File: config.mk
export PLATFORM = ihp-sg13g2
export DESIGN_NAME = div_unit
export DESIGN_NICKNAME = d
export VERILOG_FILES = /design/src/rtl/cpu_defs.sv /design/src/rtl/div_unit.sv
export SDC_FILE = /design/constraint.sdc
export NUM_CORES = 1
export LEC_CHECK = 0
export BUFFER_PORTS_ARGS = -buffer_cell sg13g2_buf_2
export CORE_ASPECT_RATIO = 1.75
export CORE_MARGIN = 20
export CORE_UTILIZATION = 58
export DETAILED_ROUTE_END_ITERATION = 8
export PLACE_DENSITY = 0.79
export SLEW_MARGIN = 20
export SYNTH_ARGS = -nofsm -noshare
export SYNTH_HDL_FRONTEND = slang
export SYNTH_SLANG_ARGS = --single-unit
File: constraint.sdc
create_clock -name clk -period 4.3 [get_ports clk]
set_input_delay 0 -clock clk [delete_from_list [all_inputs] [get_ports clk]]
set_output_delay 0 -clock clk [all_outputs]
set_load 0.01 [all_outputs]
File: src/rtl/cpu_defs.sv
// Shared CPU definitions: divider width, iteration count and FSM state type.
package cpu_defs;

    localparam int unsigned WIDTH     = 32;
    localparam int unsigned DIV_ITERS = WIDTH;

    typedef enum logic [1:0] {
        IDLE = 2'd0,
        BUSY = 2'd1,
        DONE = 2'd2
    } div_state_t;

endpackage

File: src/rtl/div_unit.sv
// Multi-cycle restoring radix-2 divider for DIV/DIVU, one quotient bit per cycle.
// Results are registered and held in DONE until the E stage is released.
module div_unit #(
    parameter int unsigned WIDTH = cpu_defs::WIDTH
) (
    input  logic             clk,
    input  logic             resetn,
    input  logic             en,
    input  logic             sign,
    input  logic [WIDTH-1:0] a,
    input  logic [WIDTH-1:0] b,
    input  logic             e_stall,
    input  logic             flush,
    output logic             ready,
    output logic [WIDTH-1:0] quot,
    output logic [WIDTH-1:0] rem
);

    import cpu_defs::*;

    localparam int unsigned CNT_W = $clog2(WIDTH) + 1;
    localparam logic [CNT_W-1:0] LAST_ITER = CNT_W'(WIDTH - 1);

    div_state_t       state_q, state_d;
    logic [CNT_W-1:0] cnt_q, cnt_d;
    logic [WIDTH-1:0] part_q, part_d;   // partial remainder, then final remainder
    logic [WIDTH-1:0] quo_q, quo_d;     // dividend bits shift out as quotient bits shift in
    logic [WIDTH-1:0] div_q, div_d;
    logic             quot_neg_q, quot_neg_d;
    logic             rem_neg_q, rem_neg_d;

    logic [WIDTH-1:0] a_mag, b_mag;
    logic [WIDTH:0]   shifted;
    logic [WIDTH-1:0] diff;
    logic             borrow;
    logic [WIDTH-1:0] rem_step, quo_step;

    assign a_mag = (sign && a[WIDTH-1]) ? -a : a;
    assign b_mag = (sign && b[WIDTH-1]) ? -b : b;

    // Restoring step: trial-subtract divisor from the shifted partial remainder.
    assign shifted  = {part_q, quo_q[WIDTH-1]};
    assign borrow   = shifted < {1'b0, div_q};
    assign diff     = shifted[WIDTH-1:0] - div_q;
    assign rem_step = borrow ? shifted[WIDTH-1:0] : diff;
    assign quo_step = {quo_q[WIDTH-2:0], ~borrow};

    always_comb begin
        state_d    = state_q;
        cnt_d      = cnt_q;
        part_d     = part_q;
        quo_d      = quo_q;
        div_d      = div_q;
        quot_neg_d = quot_neg_q;
        rem_neg_d  = rem_neg_q;

        if (flush) begin
            state_d = IDLE;
        end else begin
            unique case (state_q)
                IDLE: begin
                    if (en) begin
                        cnt_d      = '0;
                        div_d      = b_mag;
                        quot_neg_d = sign & (a[WIDTH-1] ^ b[WIDTH-1]);
                        rem_neg_d  = sign & a[WIDTH-1];
                        if (b == '0) begin
                            quo_d   = '1;
                            part_d  = a;
                            state_d = DONE;
                        end else begin
                            quo_d   = a_mag;
                            part_d  = '0;
                            state_d = BUSY;
                        end
                    end
                end
                BUSY: begin
                    cnt_d = cnt_q + 1'b1;
                    if (cnt_q == LAST_ITER) begin
                        // Sign correction folds into the last step so DONE sees final values.
                        quo_d   = quot_neg_q ? -quo_step : quo_step;
                        part_d  = rem_neg_q ? -rem_step : rem_step;
                        state_d = DONE;
                    end else begin
                        quo_d  = quo_step;
                        part_d = rem_step;
                    end
                end
                DONE: begin
                    if (!e_stall) begin
                        state_d = IDLE;
                    end
                end
                default: state_d = IDLE;
            endcase
        end
    end

    always_ff @(posedge clk or negedge resetn) begin
        if (!resetn) begin
            state_q    <= IDLE;
            cnt_q      <= '0;
            part_q     <= '0;
            quo_q      <= '0;
            div_q      <= '0;
            quot_neg_q <= 1'b0;
            rem_neg_q  <= 1'b0;
        end else begin
            state_q    <= state_d;
            cnt_q      <= cnt_d;
            part_q     <= part_d;
            quo_q      <= quo_d;
            div_q      <= div_d;
            quot_neg_q <= quot_neg_d;
            rem_neg_q  <= rem_neg_d;
        end
    end

    assign ready = (state_q == DONE);
    assign quot  = quo_q;
    assign rem   = part_q;

endmodule

==> reports/qor.yml, run 1 <==
tap_cells: 0
synth_nets: 1677
period_needed_ns: 3.97
finalSetupTns_ns: 0
wl_metal3_mm: 19.9
die_y_um: 286
fin_crit_sh_pct: 92.3
syn_area_um2: 20000
port_buffers: 134
dieArea_um2: 51600
wl_metal2_mm: 24.1
rsz0062_at_grt: "no"
io_pins: 135
path_max_fanout: 8
htreeDepth: 4
hp-class: "input pin to flip-flop"
grt_use_total_pct: 12.1
ys_warn_count: 1
gr-total-overflow: 0
cp.arrival_ns: 4.13
start_util_pct: 59.1
routabilityCongestion: 0.553
cts_tree: "done"
reg2reg_slack_ns: 0.33
antenna_found_initial: 0
final_cell_mix: "153 x o21ai_1, 136 x nor2_1, 136 x buf_2"
power.density_nw_per_um2: 215
wire_per_inst_um: 27.5
grt_pass1_vias: 11100
max_freq_mhz: 252
grt_max_degree: 17
post_cts_resized: 0
drc: 0
drt_iter0_markers: 983
drt_wl_total_mm: 47.5
slew_viol_final: 0
drv_fanout: 1
post_drt_via_cell_ratio: 6.88
wl_metal4_mm: 3.45
synth-seq-area-share_pct: 25.9
n_antenna_cell: 0
fp.dieW_um: 181
dpl.hpwl_mm: 37.8
mostFrequentLayoutCell: "o21ai_1"
peakVddDrop_uv: 7560
drtAntennaViolNets: 0
finalClockSkew_ns: 0.0106
cts_buffer_depth: 2
num_rows: 64
syn2layout_area_growth_pct: 10.2
avgSynthCellArea_um2: 12.5
vias: 11900
clk_pin_slew_ns: 0.03
syn_inst: 1607
nFillCells: 1797
cts-root-buf: "buf_8"
core_area_um2: 33900
critical_path.startpoint_type: "flip-flop"
ys_ff_latch: 106
grt_first_pass_wirelength_mm: 73.5
drive_gt1_share_pct: 9.78
worstSkewPairLatency_ns: 0.31
cap_violations: 0
cts_num_sinks: 106
hold_viol_final: 0
nets: 1794
synth_flop_cell: "dfrbpq_1"
synth.distinct_cells: 35
first_pass_iters: 5
crit_path_end_kind: "flip-flop"
max_slew.worst_pin.slew_ns: 0.447
stdcell_count: 1728
critical_path_class: "flip-flop to flip-flop"
violations: "max-fanout violations"
cts-buffers-inserted: 17
slew_headroom_pct: 82.2
placed_cells: 1639
required_ns: 4.46
run_status: "complete, but fails checks"
total_leakage_power_nw: 857
setup_viol_count_final: 0
## sequential cells by signal (all words and copies together) (netlist names)
signal	cells
quot	32
quot_neg_q	1
state_q	2
rem	32
rem_neg_q	1
div_q	32
cnt_q	6
## critical path, stage by stage, from the launching register on
cell	delay, ns
dfrbpq_1	0.24
buf_1	0.19
nor2b_1	0.11
a221oi_1	0.17
nand3_1	0.16
a221oi_1	0.41
a21o_1	0.31
a22oi_1	0.28
buf_1	0.20
a21o_1	0.13
a221oi_1	0.17
nand4_1	0.27
or4_1	0.36
nor4_2	0.22
nand3_1	0.27
mux2_1	0.19
a221oi_1	0.13
## logic make-up after synthesis
kind of cell              Yosys count  synth area share (%)
xor gates and xnor gates          163                  11.8
buffers and inverters             287                  11.3
muxes                              18                  1.63
AOI/OAI and AO/OA                 387                  20.0
DFF                               106                  25.9
and+or+nand+nor                   646                  29.3
## per-stage QoR
step | hold slack (ns) | utilization (%) | setup WS (ns) | power (mW) | instance area, um2
2_1_floorplan | 0.0815 | - | 1.35 | 3.39 | 20000
3_3_place_gp | 0.179 | 59.7 | 0.627 | 3.76 | 20200
3_5_place_dp | 0.181 | 59.7 | 0.487 | 3.80 | 20200
4_1_cts | 0.00000899 | 65.2 | 0.447 | 4.73 | 22100
5_1_grt | 0.0156 | 65.2 | 0.121 | 5.02 | 22100
6_report | 0.0243 | 65.2 | 0.333 | 4.76 | 22100
## final cells by class
| class | count | area (um2) | area share [%] |
|---|---|---|---|
| multi-input cells | 1214 | 12600 | 57.0 |
| flip-flops and latches | 106 | 5190 | 23.5 |
| repair buffers | 319 | 3160 | 14.3 |
| clock buffers | 17 | 749 | 3.39 |
| inverters | 66 | 363 | 1.64 |
| clock inverters | 6 | 32.7 | 0.148 |
## path summary, 6_finish.rpt
path                            from       end  depth (start not counted)
setup / recovery           div_q[26]   rem[30]                         16
hold / removal                 a[29]   rem[29]                          4
setup reg to reg           div_q[26]   rem[30]                         16
hold reg to reg               rem[3]    rem[3]                          2
max in group asynchronous     resetn    rem[3]                          7
min in group asynchronous     resetn  quot[27]                          2
## power by group
| group | internal [mW] | switching, mW | total [mW] |
|---|---|---|---|
| Clock | 0.562 | 0.306 | 0.868 |
| Sequential | 1.59 | 0.196 | 1.78 |
| Combinational | 0.881 | 1.23 | 2.11 |
| Total | 3.03 | 1.73 | 4.76 |
## cells in the mapped netlist (all sizes together) (46+ instances only)
| master | number | area share, % |
|---|---|---|
| nor3 | 46 | 2.2 |
| nand3 | 53 | 2.4 |
| o21ai | 153 | 6.9 |
| inv | 66 | 1.8 |
| xor2 | 49 | 3.5 |
| nor2 | 136 | 4.9 |
| dfrbpq | 106 | 26 |
| nand2 | 136 | 4.9 |
| a21oi | 115 | 5.2 |
| buf | 221 | 9.5 |
| a221oi | 62 | 4.5 |
| xnor2 | 114 | 8.3 |
## per-layer routing
layer	GRT usage (%)	vias to the layer above	part of all wire, %
Metal1	-	5774	-
Metal2	33.0	5509	51
Metal3	17.2	602	42
Metal4	0.361	4	7.3
Metal5	0	-	0.042
## what timing repair did
item,CTS,global route
endpoints found under the hold margin,72,0
setup buffers,0,0
hold buffers,66,0
Power figures use the tool's default switching activity.
==> inputs of run 2 (changes only) <==
- BUFFER_PORTS_ARGS: -buffer_cell sg13g2_buf_2 -> -buffer_cell sg13g2_buf_4
- SETUP_SLACK_MARGIN: not set -> 0.4
==> reports/qor.yml, run 2 (same netlist as run 1, synthesis figures left out) <==
cts-root-buf: "buf_8"
hold_viol_final: 0  # unchanged
clk_pin_slew_ns: 0.03  # about the same
post_cts_resized: 0  # unchanged
total_leakage_power_nw: 835  # -2.5%
power.density_nw_per_um2: 212  # -1.5%
worst-path-stages: 17  # +1
critical_path_class: "flip-flop to flip-flop"
core_area_um2: 33900  # unchanged
crit_path_max_incr_delay_ns: 0.36  # -0.05 ns
endpoint: "rem[30]"
r2r-start: "div_q[26]"
mostFrequentLayoutCell: "o21ai_1"
reg2reg_slack_ns: 0.63  # +0.29 ns
io_pins: 135  # unchanged
vias: 11900  # -0.19%
cp_common_cell: "a221oi_1"
dieArea_um2: 51600  # unchanged
grt_pass1_vias: 11100  # -0.37%
drt_wl_total_mm: 47.8  # +0.50%
antenna_found_initial: 0  # unchanged
fp.dieW_um: 181  # unchanged
routabilityCongestion: 0.550  # -0.52%
max_freq_mhz: 272  # +8.0%
grt_max_degree: 17  # unchanged
drc: 0  # unchanged
cp.arrival_ns: 3.84  # -0.29 ns
drive_gt1_share_pct: 9.74  # -0.039 points
setup_viol_count_final: 0  # unchanged
dp_slack_ns: 0.587  # +0.0999 ns
crit_path_end_kind: "flip-flop"
final_cell_mix: "153 x o21ai_1, 136 x nor2_1, 135 x nand2_1"
finalSetupTns_ns: 0  # unchanged
required_ns: 4.46  # about the same
cts_num_sinks: 106  # unchanged
worstSkewPairLatency_ns: 0.31  # about the same
period_needed_ns: 3.67  # -0.293 ns
tap_cells: 0  # unchanged
max_slew.worst_pin.slew_ns: 0.411  # -0.0355 ns
path_buf_inv: 3  # +1
wire_per_inst_um: 27.5  # about the same
cts_tree: "done"
slew_headroom_pct: 83.6  # +1.4 points
cp_cell_sequence: "buf_2, nor2b_1, a221oi_1, nand3_1, a221oi_1, and4_1, a22oi_1, buf_8, buf_1, a21o_1, a221oi_1, nand4_1, or4_1, nor4_2, nand3_1, mux2_1, a221oi_1"
num_rows: 64  # unchanged
dpl.hpwl_mm: 38.1  # +0.93%
setup_ws_ns: 0.626  # +0.293 ns
cts-buffers-inserted: 17  # unchanged
critPathLaunch: "div_q[26]"
n_antenna_cell: 0  # unchanged
gr-total-overflow: 0  # unchanged
grt_first_pass_wirelength_mm: 74.1  # +0.82%
run_status: "complete, but fails checks"
r2r_cells: 17  # +1
violations: "max-fanout violations"
critical_path.startpoint_type: "flip-flop"
port_buffers: 134  # unchanged
htreeDepth: 4  # unchanged
finalClockSkew_ns: 0.00891  # -0.00167 ns
grt_use_total_pct: 12.3  # +0.22 points
drt_iter0_markers: 886  # -9.9%
hp-class: "input pin to flip-flop"
peakVddDrop_uv: 7890  # +4.3%
die_y_um: 286  # unchanged
drtAntennaViolNets: 0  # unchanged
cts_buffer_depth: 2  # unchanged
first_pass_iters: 4  # -1
nets: 1801  # +0.39%
syn2layout_area_growth_pct: 14.3
fin_crit_sh_pct: 85.4  # -6.8 points
worst_path_max_delay_cell: "or4_1"
rsz0062_at_grt: "no"
cap_violations: 0  # unchanged
start_util_pct: 59.1  # unchanged
critPathTopFamily: "simple AND/OR/NAND/NOR gates"
drv_fanout: 1  # unchanged
post_drt_via_cell_ratio: 6.84  # -0.60%
path_max_fanout: 8  # unchanged
timing.rr.end: "rem[30]"
slew_viol_final: 0  # unchanged
run 2: cell count changes in the layout (fill, tap and decap cells not counted), sizes merged:
cell | before | now
buf | 270 | 274
dlygate4sd3 | 66 | 69
run 2: through the flow:
step | utilization, % | cells | hold slack (ns) | cell area [um2] | total power, mW
final | 67.6 | 1735 | 0.0312 | 22900 | 4.86
after global routing | 67.6 | 1735 | 0.00350 | 22900 | 5.14
after CTS | 67.4 | 1731 | 0.00561 | 22900 | 4.81
after detailed placement | 61.8 | 1639 | 0.171 | 21000 | 3.88
after global placement | 61.8 | 1639 | 0.171 | 21000 | 3.84
after floorplan | - | 1607 | 0.0815 | 20000 | 3.39
run 2: worst min-delay path by stage:
stage | startpoint | to | slack (ns) | cells past startpoint
6_report | a[2] | rem[2] | 0.03 | 4
5_1_grt | a[2] | rem[2] | 0.004 | 4
4_1_cts | a[2] | rem[2] | 0.006 | 4
3_5_place_dp | flush | state_q[1] | 0.17 | 2
3_3_place_gp | flush | state_q[1] | 0.17 | 2
2_1_floorplan | flush | state_q[1] | 0.08 | 1
run 2: worst reg2reg max path: cells and delay by family, from the launching register on:
family | cells | stage delay [ns]
AND/OR/NAND/NOR | 7 | 1.66
AO/OA/AOI/OAI | 6 | 1.06
buffers and inverters | 3 | 0.38
flip-flops | 1 | 0.24
multiplexers | 1 | 0.20
run 2: area by class of cell:
cell class / instances / area, um2
Multi-Input combinational cell: 1214 / 12600
Fill cell: 1719 / 11000
Sequential cell: 106 / 5190
Timing Repair Buffer: 326 / 3980
Clock buffer: 17 / 749
Inverter: 66 / 363
Clock inverter: 6 / 32.7
run 2: what timing repair did:
action | CTS | global route
hold buffers | 69 | 0
endpoints found under the hold margin | 77 | 0
setup buffers | 0 | 4
setup endpoints to repair | 0 | 8
run 2: routing by layer:
layer	up-vias	wire [um]	global-route usage [%]
Metal1	5786	-	-
Metal2	5515	24300	33.3
Metal3	561	19700	17.5
Metal4	4	3700	0.617
Metal5	-	43	0
run 2: power breakdown:
group | internal, mW | switching (mW) | total [mW]
sequential | 1.59 | 0.198 | 1.78
clock | 0.562 | 0.310 | 0.872
combinational | 0.969 | 1.24 | 2.21
==> inputs of run 3 (changes only) <==
- ABC_AREA: not set -> 1
- PLACE_DENSITY: 0.79 -> 0.81
==> reports/qor.yml, run 3 <==
synth.distinct_cells: 30  # -14%
drt_wl_total_mm: 46.5  # -2.7%
peakVddDrop_uv: 5580  # -29%
avgSynthCellArea_um2: 11.9  # -5.0%
start_util_pct: 59.4  # +0.26 points
hp-class: "input pin to flip-flop"
critPathLaunch: "rem[1]"
port_buffers: 134  # unchanged
max_slew.worst_pin.slew_ns: 0.406  # -0.00536 ns
htreeDepth: 4  # unchanged
core_area_um2: 26100  # -23%
nets: 1845  # +2.4%
reg2reg_slack_ns: -0.35  # -0.97 ns
max_freq_mhz: 215  # -21%
syn_inst: 1308  # -19%
hold_viol_final: 0  # unchanged
slew_viol_final: 0  # unchanged
cts_tree: "done"
cts_num_sinks: 106  # unchanged
cp_common_cell: "nand2_2"
run_status: "complete, but fails checks"
path_buf_inv: 29  # +26
synth_nets: 1378  # -18%
violations: "max-fanout violations, negative setup slack"
cap_violations: 0  # unchanged
crit_path_max_incr_delay_ns: 0.22  # -0.14 ns
dieArea_um2: 41900  # -19%
mostFrequentLayoutCell: "buf_1"
syn_area_um2: 15500  # -23%
tap_cells: 0  # unchanged
cts-root-buf: "buf_8"
synth_flop_cell: "dfrbpq_1"
total_leakage_power_nw: 472  # -43%
dp_slack_ns: 0.0941  # -0.493 ns
wl_metal3_mm: 17.6  # -11%
critical_path.startpoint_type: "flip-flop"
routabilityCongestion: 0.522  # -5.1%
first_pass_iters: 7  # +3
required_ns: 4.47  # about the same
setup_viol_count_final: 20  # +20
cp.arrival_ns: 4.82  # +0.98 ns
dpl.hpwl_mm: 28.1  # -26%
drtAntennaViolNets: 0  # unchanged
stdcell_count: 1779  # +2.5%
yosysMostFrequentCell: "a21oi_1"
r2r_cells: 61  # +44
yosys.area.top_type: "dfrbpq_1"
die_y_um: 256  # -10%
period_needed_ns: 4.65  # +0.972 ns
r2r-start: "rem[1]"
grt_use_total_pct: 13.0  # +0.65 points
critical_path_class: "flip-flop to flip-flop"
power.density_nw_per_um2: 252  # +19%
synth_top_area_share_pct: 33.5  # +7.6 points
finalSetupTns_ns: -4.43  # -4.43 ns
drv_fanout: 1  # unchanged
drive_gt1_share_pct: 17.9  # +8.1 points
vias: 11400  # -4.2%
drc: 0  # unchanged
fin_crit_sh_pct: 108  # +23 points
crit_path_end_kind: "flip-flop"
ys_ff_latch: 106  # unchanged
rsz0062_at_grt: "yes"
finalClockSkew_ns: 0.00913  # +0.000223 ns
grt_pass1_vias: 9789  # -12%
worst_path_max_delay_cell: "dfrbpq_1"
synthTopCellsByArea: "dfrbpq_1 33%, a21oi_1 12%, nor2_1 9.3%"
worstSkewPairLatency_ns: 0.30  # about the same
final_cell_mix: "233 x buf_1, 191 x a21oi_1, 190 x nor2_1"
gr-total-overflow: 0  # unchanged
slew_headroom_pct: 83.8  # +0.21 points
worst-path-stages: 61  # +44
cts-buffers-inserted: 17  # unchanged
endpoint: "quot[1]"
path_max_fanout: 5  # -3
wl_metal4_mm: 7.27  # +97%
timing.rr.end: "quot[1]"
final_util_pct: 82.8  # +15 points
fp.dieW_um: 164  # -9.4%
antenna_found_initial: 0  # unchanged
wire_per_inst_um: 26.1  # -5.1%
grt_max_degree: 17  # unchanged
placed_cells: 1497  # -8.7%
p_total_mw: 5.45  # +12%
drt_iter0_markers: 1128  # +27%
wl_metal2_mm: 21.4  # -12%
grt_first_pass_wirelength_mm: 62.8  # -15%
cts_buffer_depth: 2  # unchanged
syn2layout_area_growth_pct: 39.5
ys_warn_count: 1  # unchanged
clk_pin_slew_ns: 0.03  # about the same
post_drt_via_cell_ratio: 6.39  # -6.5%
n_antenna_cell: 0  # unchanged
io_pins: 135  # unchanged
synth-seq-area-share_pct: 33.5  # +7.6 points
synth_common_cells: "205 x a21oi_1, 199 x nor2_1, 155 x inv_1, 149 x nand2_1, 113 x o21ai_1"
num_rows: 56  # -13%
setup_ws_ns: -0.346  # -0.972 ns
critPathTopFamily: "buffers and inverters"
==> run 3: cell types whose count changed after synthesis, moves of 35 or more <==
cell	previous run	this run
a21oi_1	114	205
a221oi_1	62	0
a22oi_1	23	58
buf_1	155	53
buf_2	43	2
inv_1	64	155
nor2_1	136	199
o21ai_1	153	113
xnor2_1	114	51
==> run 3: worst register-to-register path, delay by kind of cell (launching register included) <==
kind | cells | stage delay (ns)
XOR/XNOR | 1 | 0.20
AND/OR/NAND/NOR | 30 | 1.93
AO/OA/AOI/OAI | 1 | 0.07
flip-flops | 1 | 0.22
buffers and inverters | 29 | 2.09
==> run 3: kinds of logic (layout without fill, tap and decap cells) <==
| logic type | Yosys count | in the layout | share of synthesized area [%] |
|---|---|---|---|
| buffers and inverters | 213 | 684 | 8.29 |
| and+or+nand+nor | 531 | 531 | 27.9 |
| AOI/OAI and AO/OA | 382 | 382 | 23.2 |
| xor gates and xnor gates | 76 | 76 | 7.12 |
| DFF | 106 | 106 | 33.5 |
==> run 3: layout make-up <==
cell class,count,area (um2)
sequential,106,5200
clock buffer,17,749
fill,976,4480
inverter,157,871
clock inverter,6,32.7
timing repair buffer,504,5490
multi-input combinational,989,9290
==> run 3: how the worst min path moves through the flow <==
stage / slack, ns / cells past startpoint / startpoint / end
global route: 0.05 / 5 / e_stall / state_q[0]
CTS: 0.002 / 3 / b[0] / div_q[0]
finish: 0.04 / 5 / e_stall / state_q[0]
detailed placement: 0.19 / 1 / resetn / quot[27]
floorplan: 0.1 / 0 / resetn / cnt_q[0]
global placement: 0.18 / 3 / b[31] / div_q[31]
==> run 3: timing repair <==
| action | CTS | global route |
|---|---|---|
| setup buffers | 134 | 56 |
| resized for setup | 15 | 124 |
| hold buffers | 68 | 1 |
| setup endpoints to repair | 22 | 63 |
| pin swaps | 13 | 43 |
| hold endpoints to repair | 89 | 1 |
==> run 3: power by group <==
| part | switching (mW) | internal, mW |
|---|---|---|
| Sequential | 0.183 | 1.69 |
| Combinational | 1.52 | 1.17 |
| Clock | 0.314 | 0.562 |
==> run 3: per-stage QoR <==
stage | hold WS, ns | instance area (um2)
detailed placement | 0.185 | 17800
CTS | 0.00191 | 20800
floorplan | 0.0970 | 15500
finish | 0.0433 | 21600
global placement | 0.182 | 17800
global route | 0.0486 | 21600
==> run 3: routing by layer <==
metal | global-route usage (%) | share of wire [%]
Metal2 | 33.6 | 46
Metal3 | 17.6 | 38
Metal5 | 0 | 0.31
Metal4 | 2.70 | 16
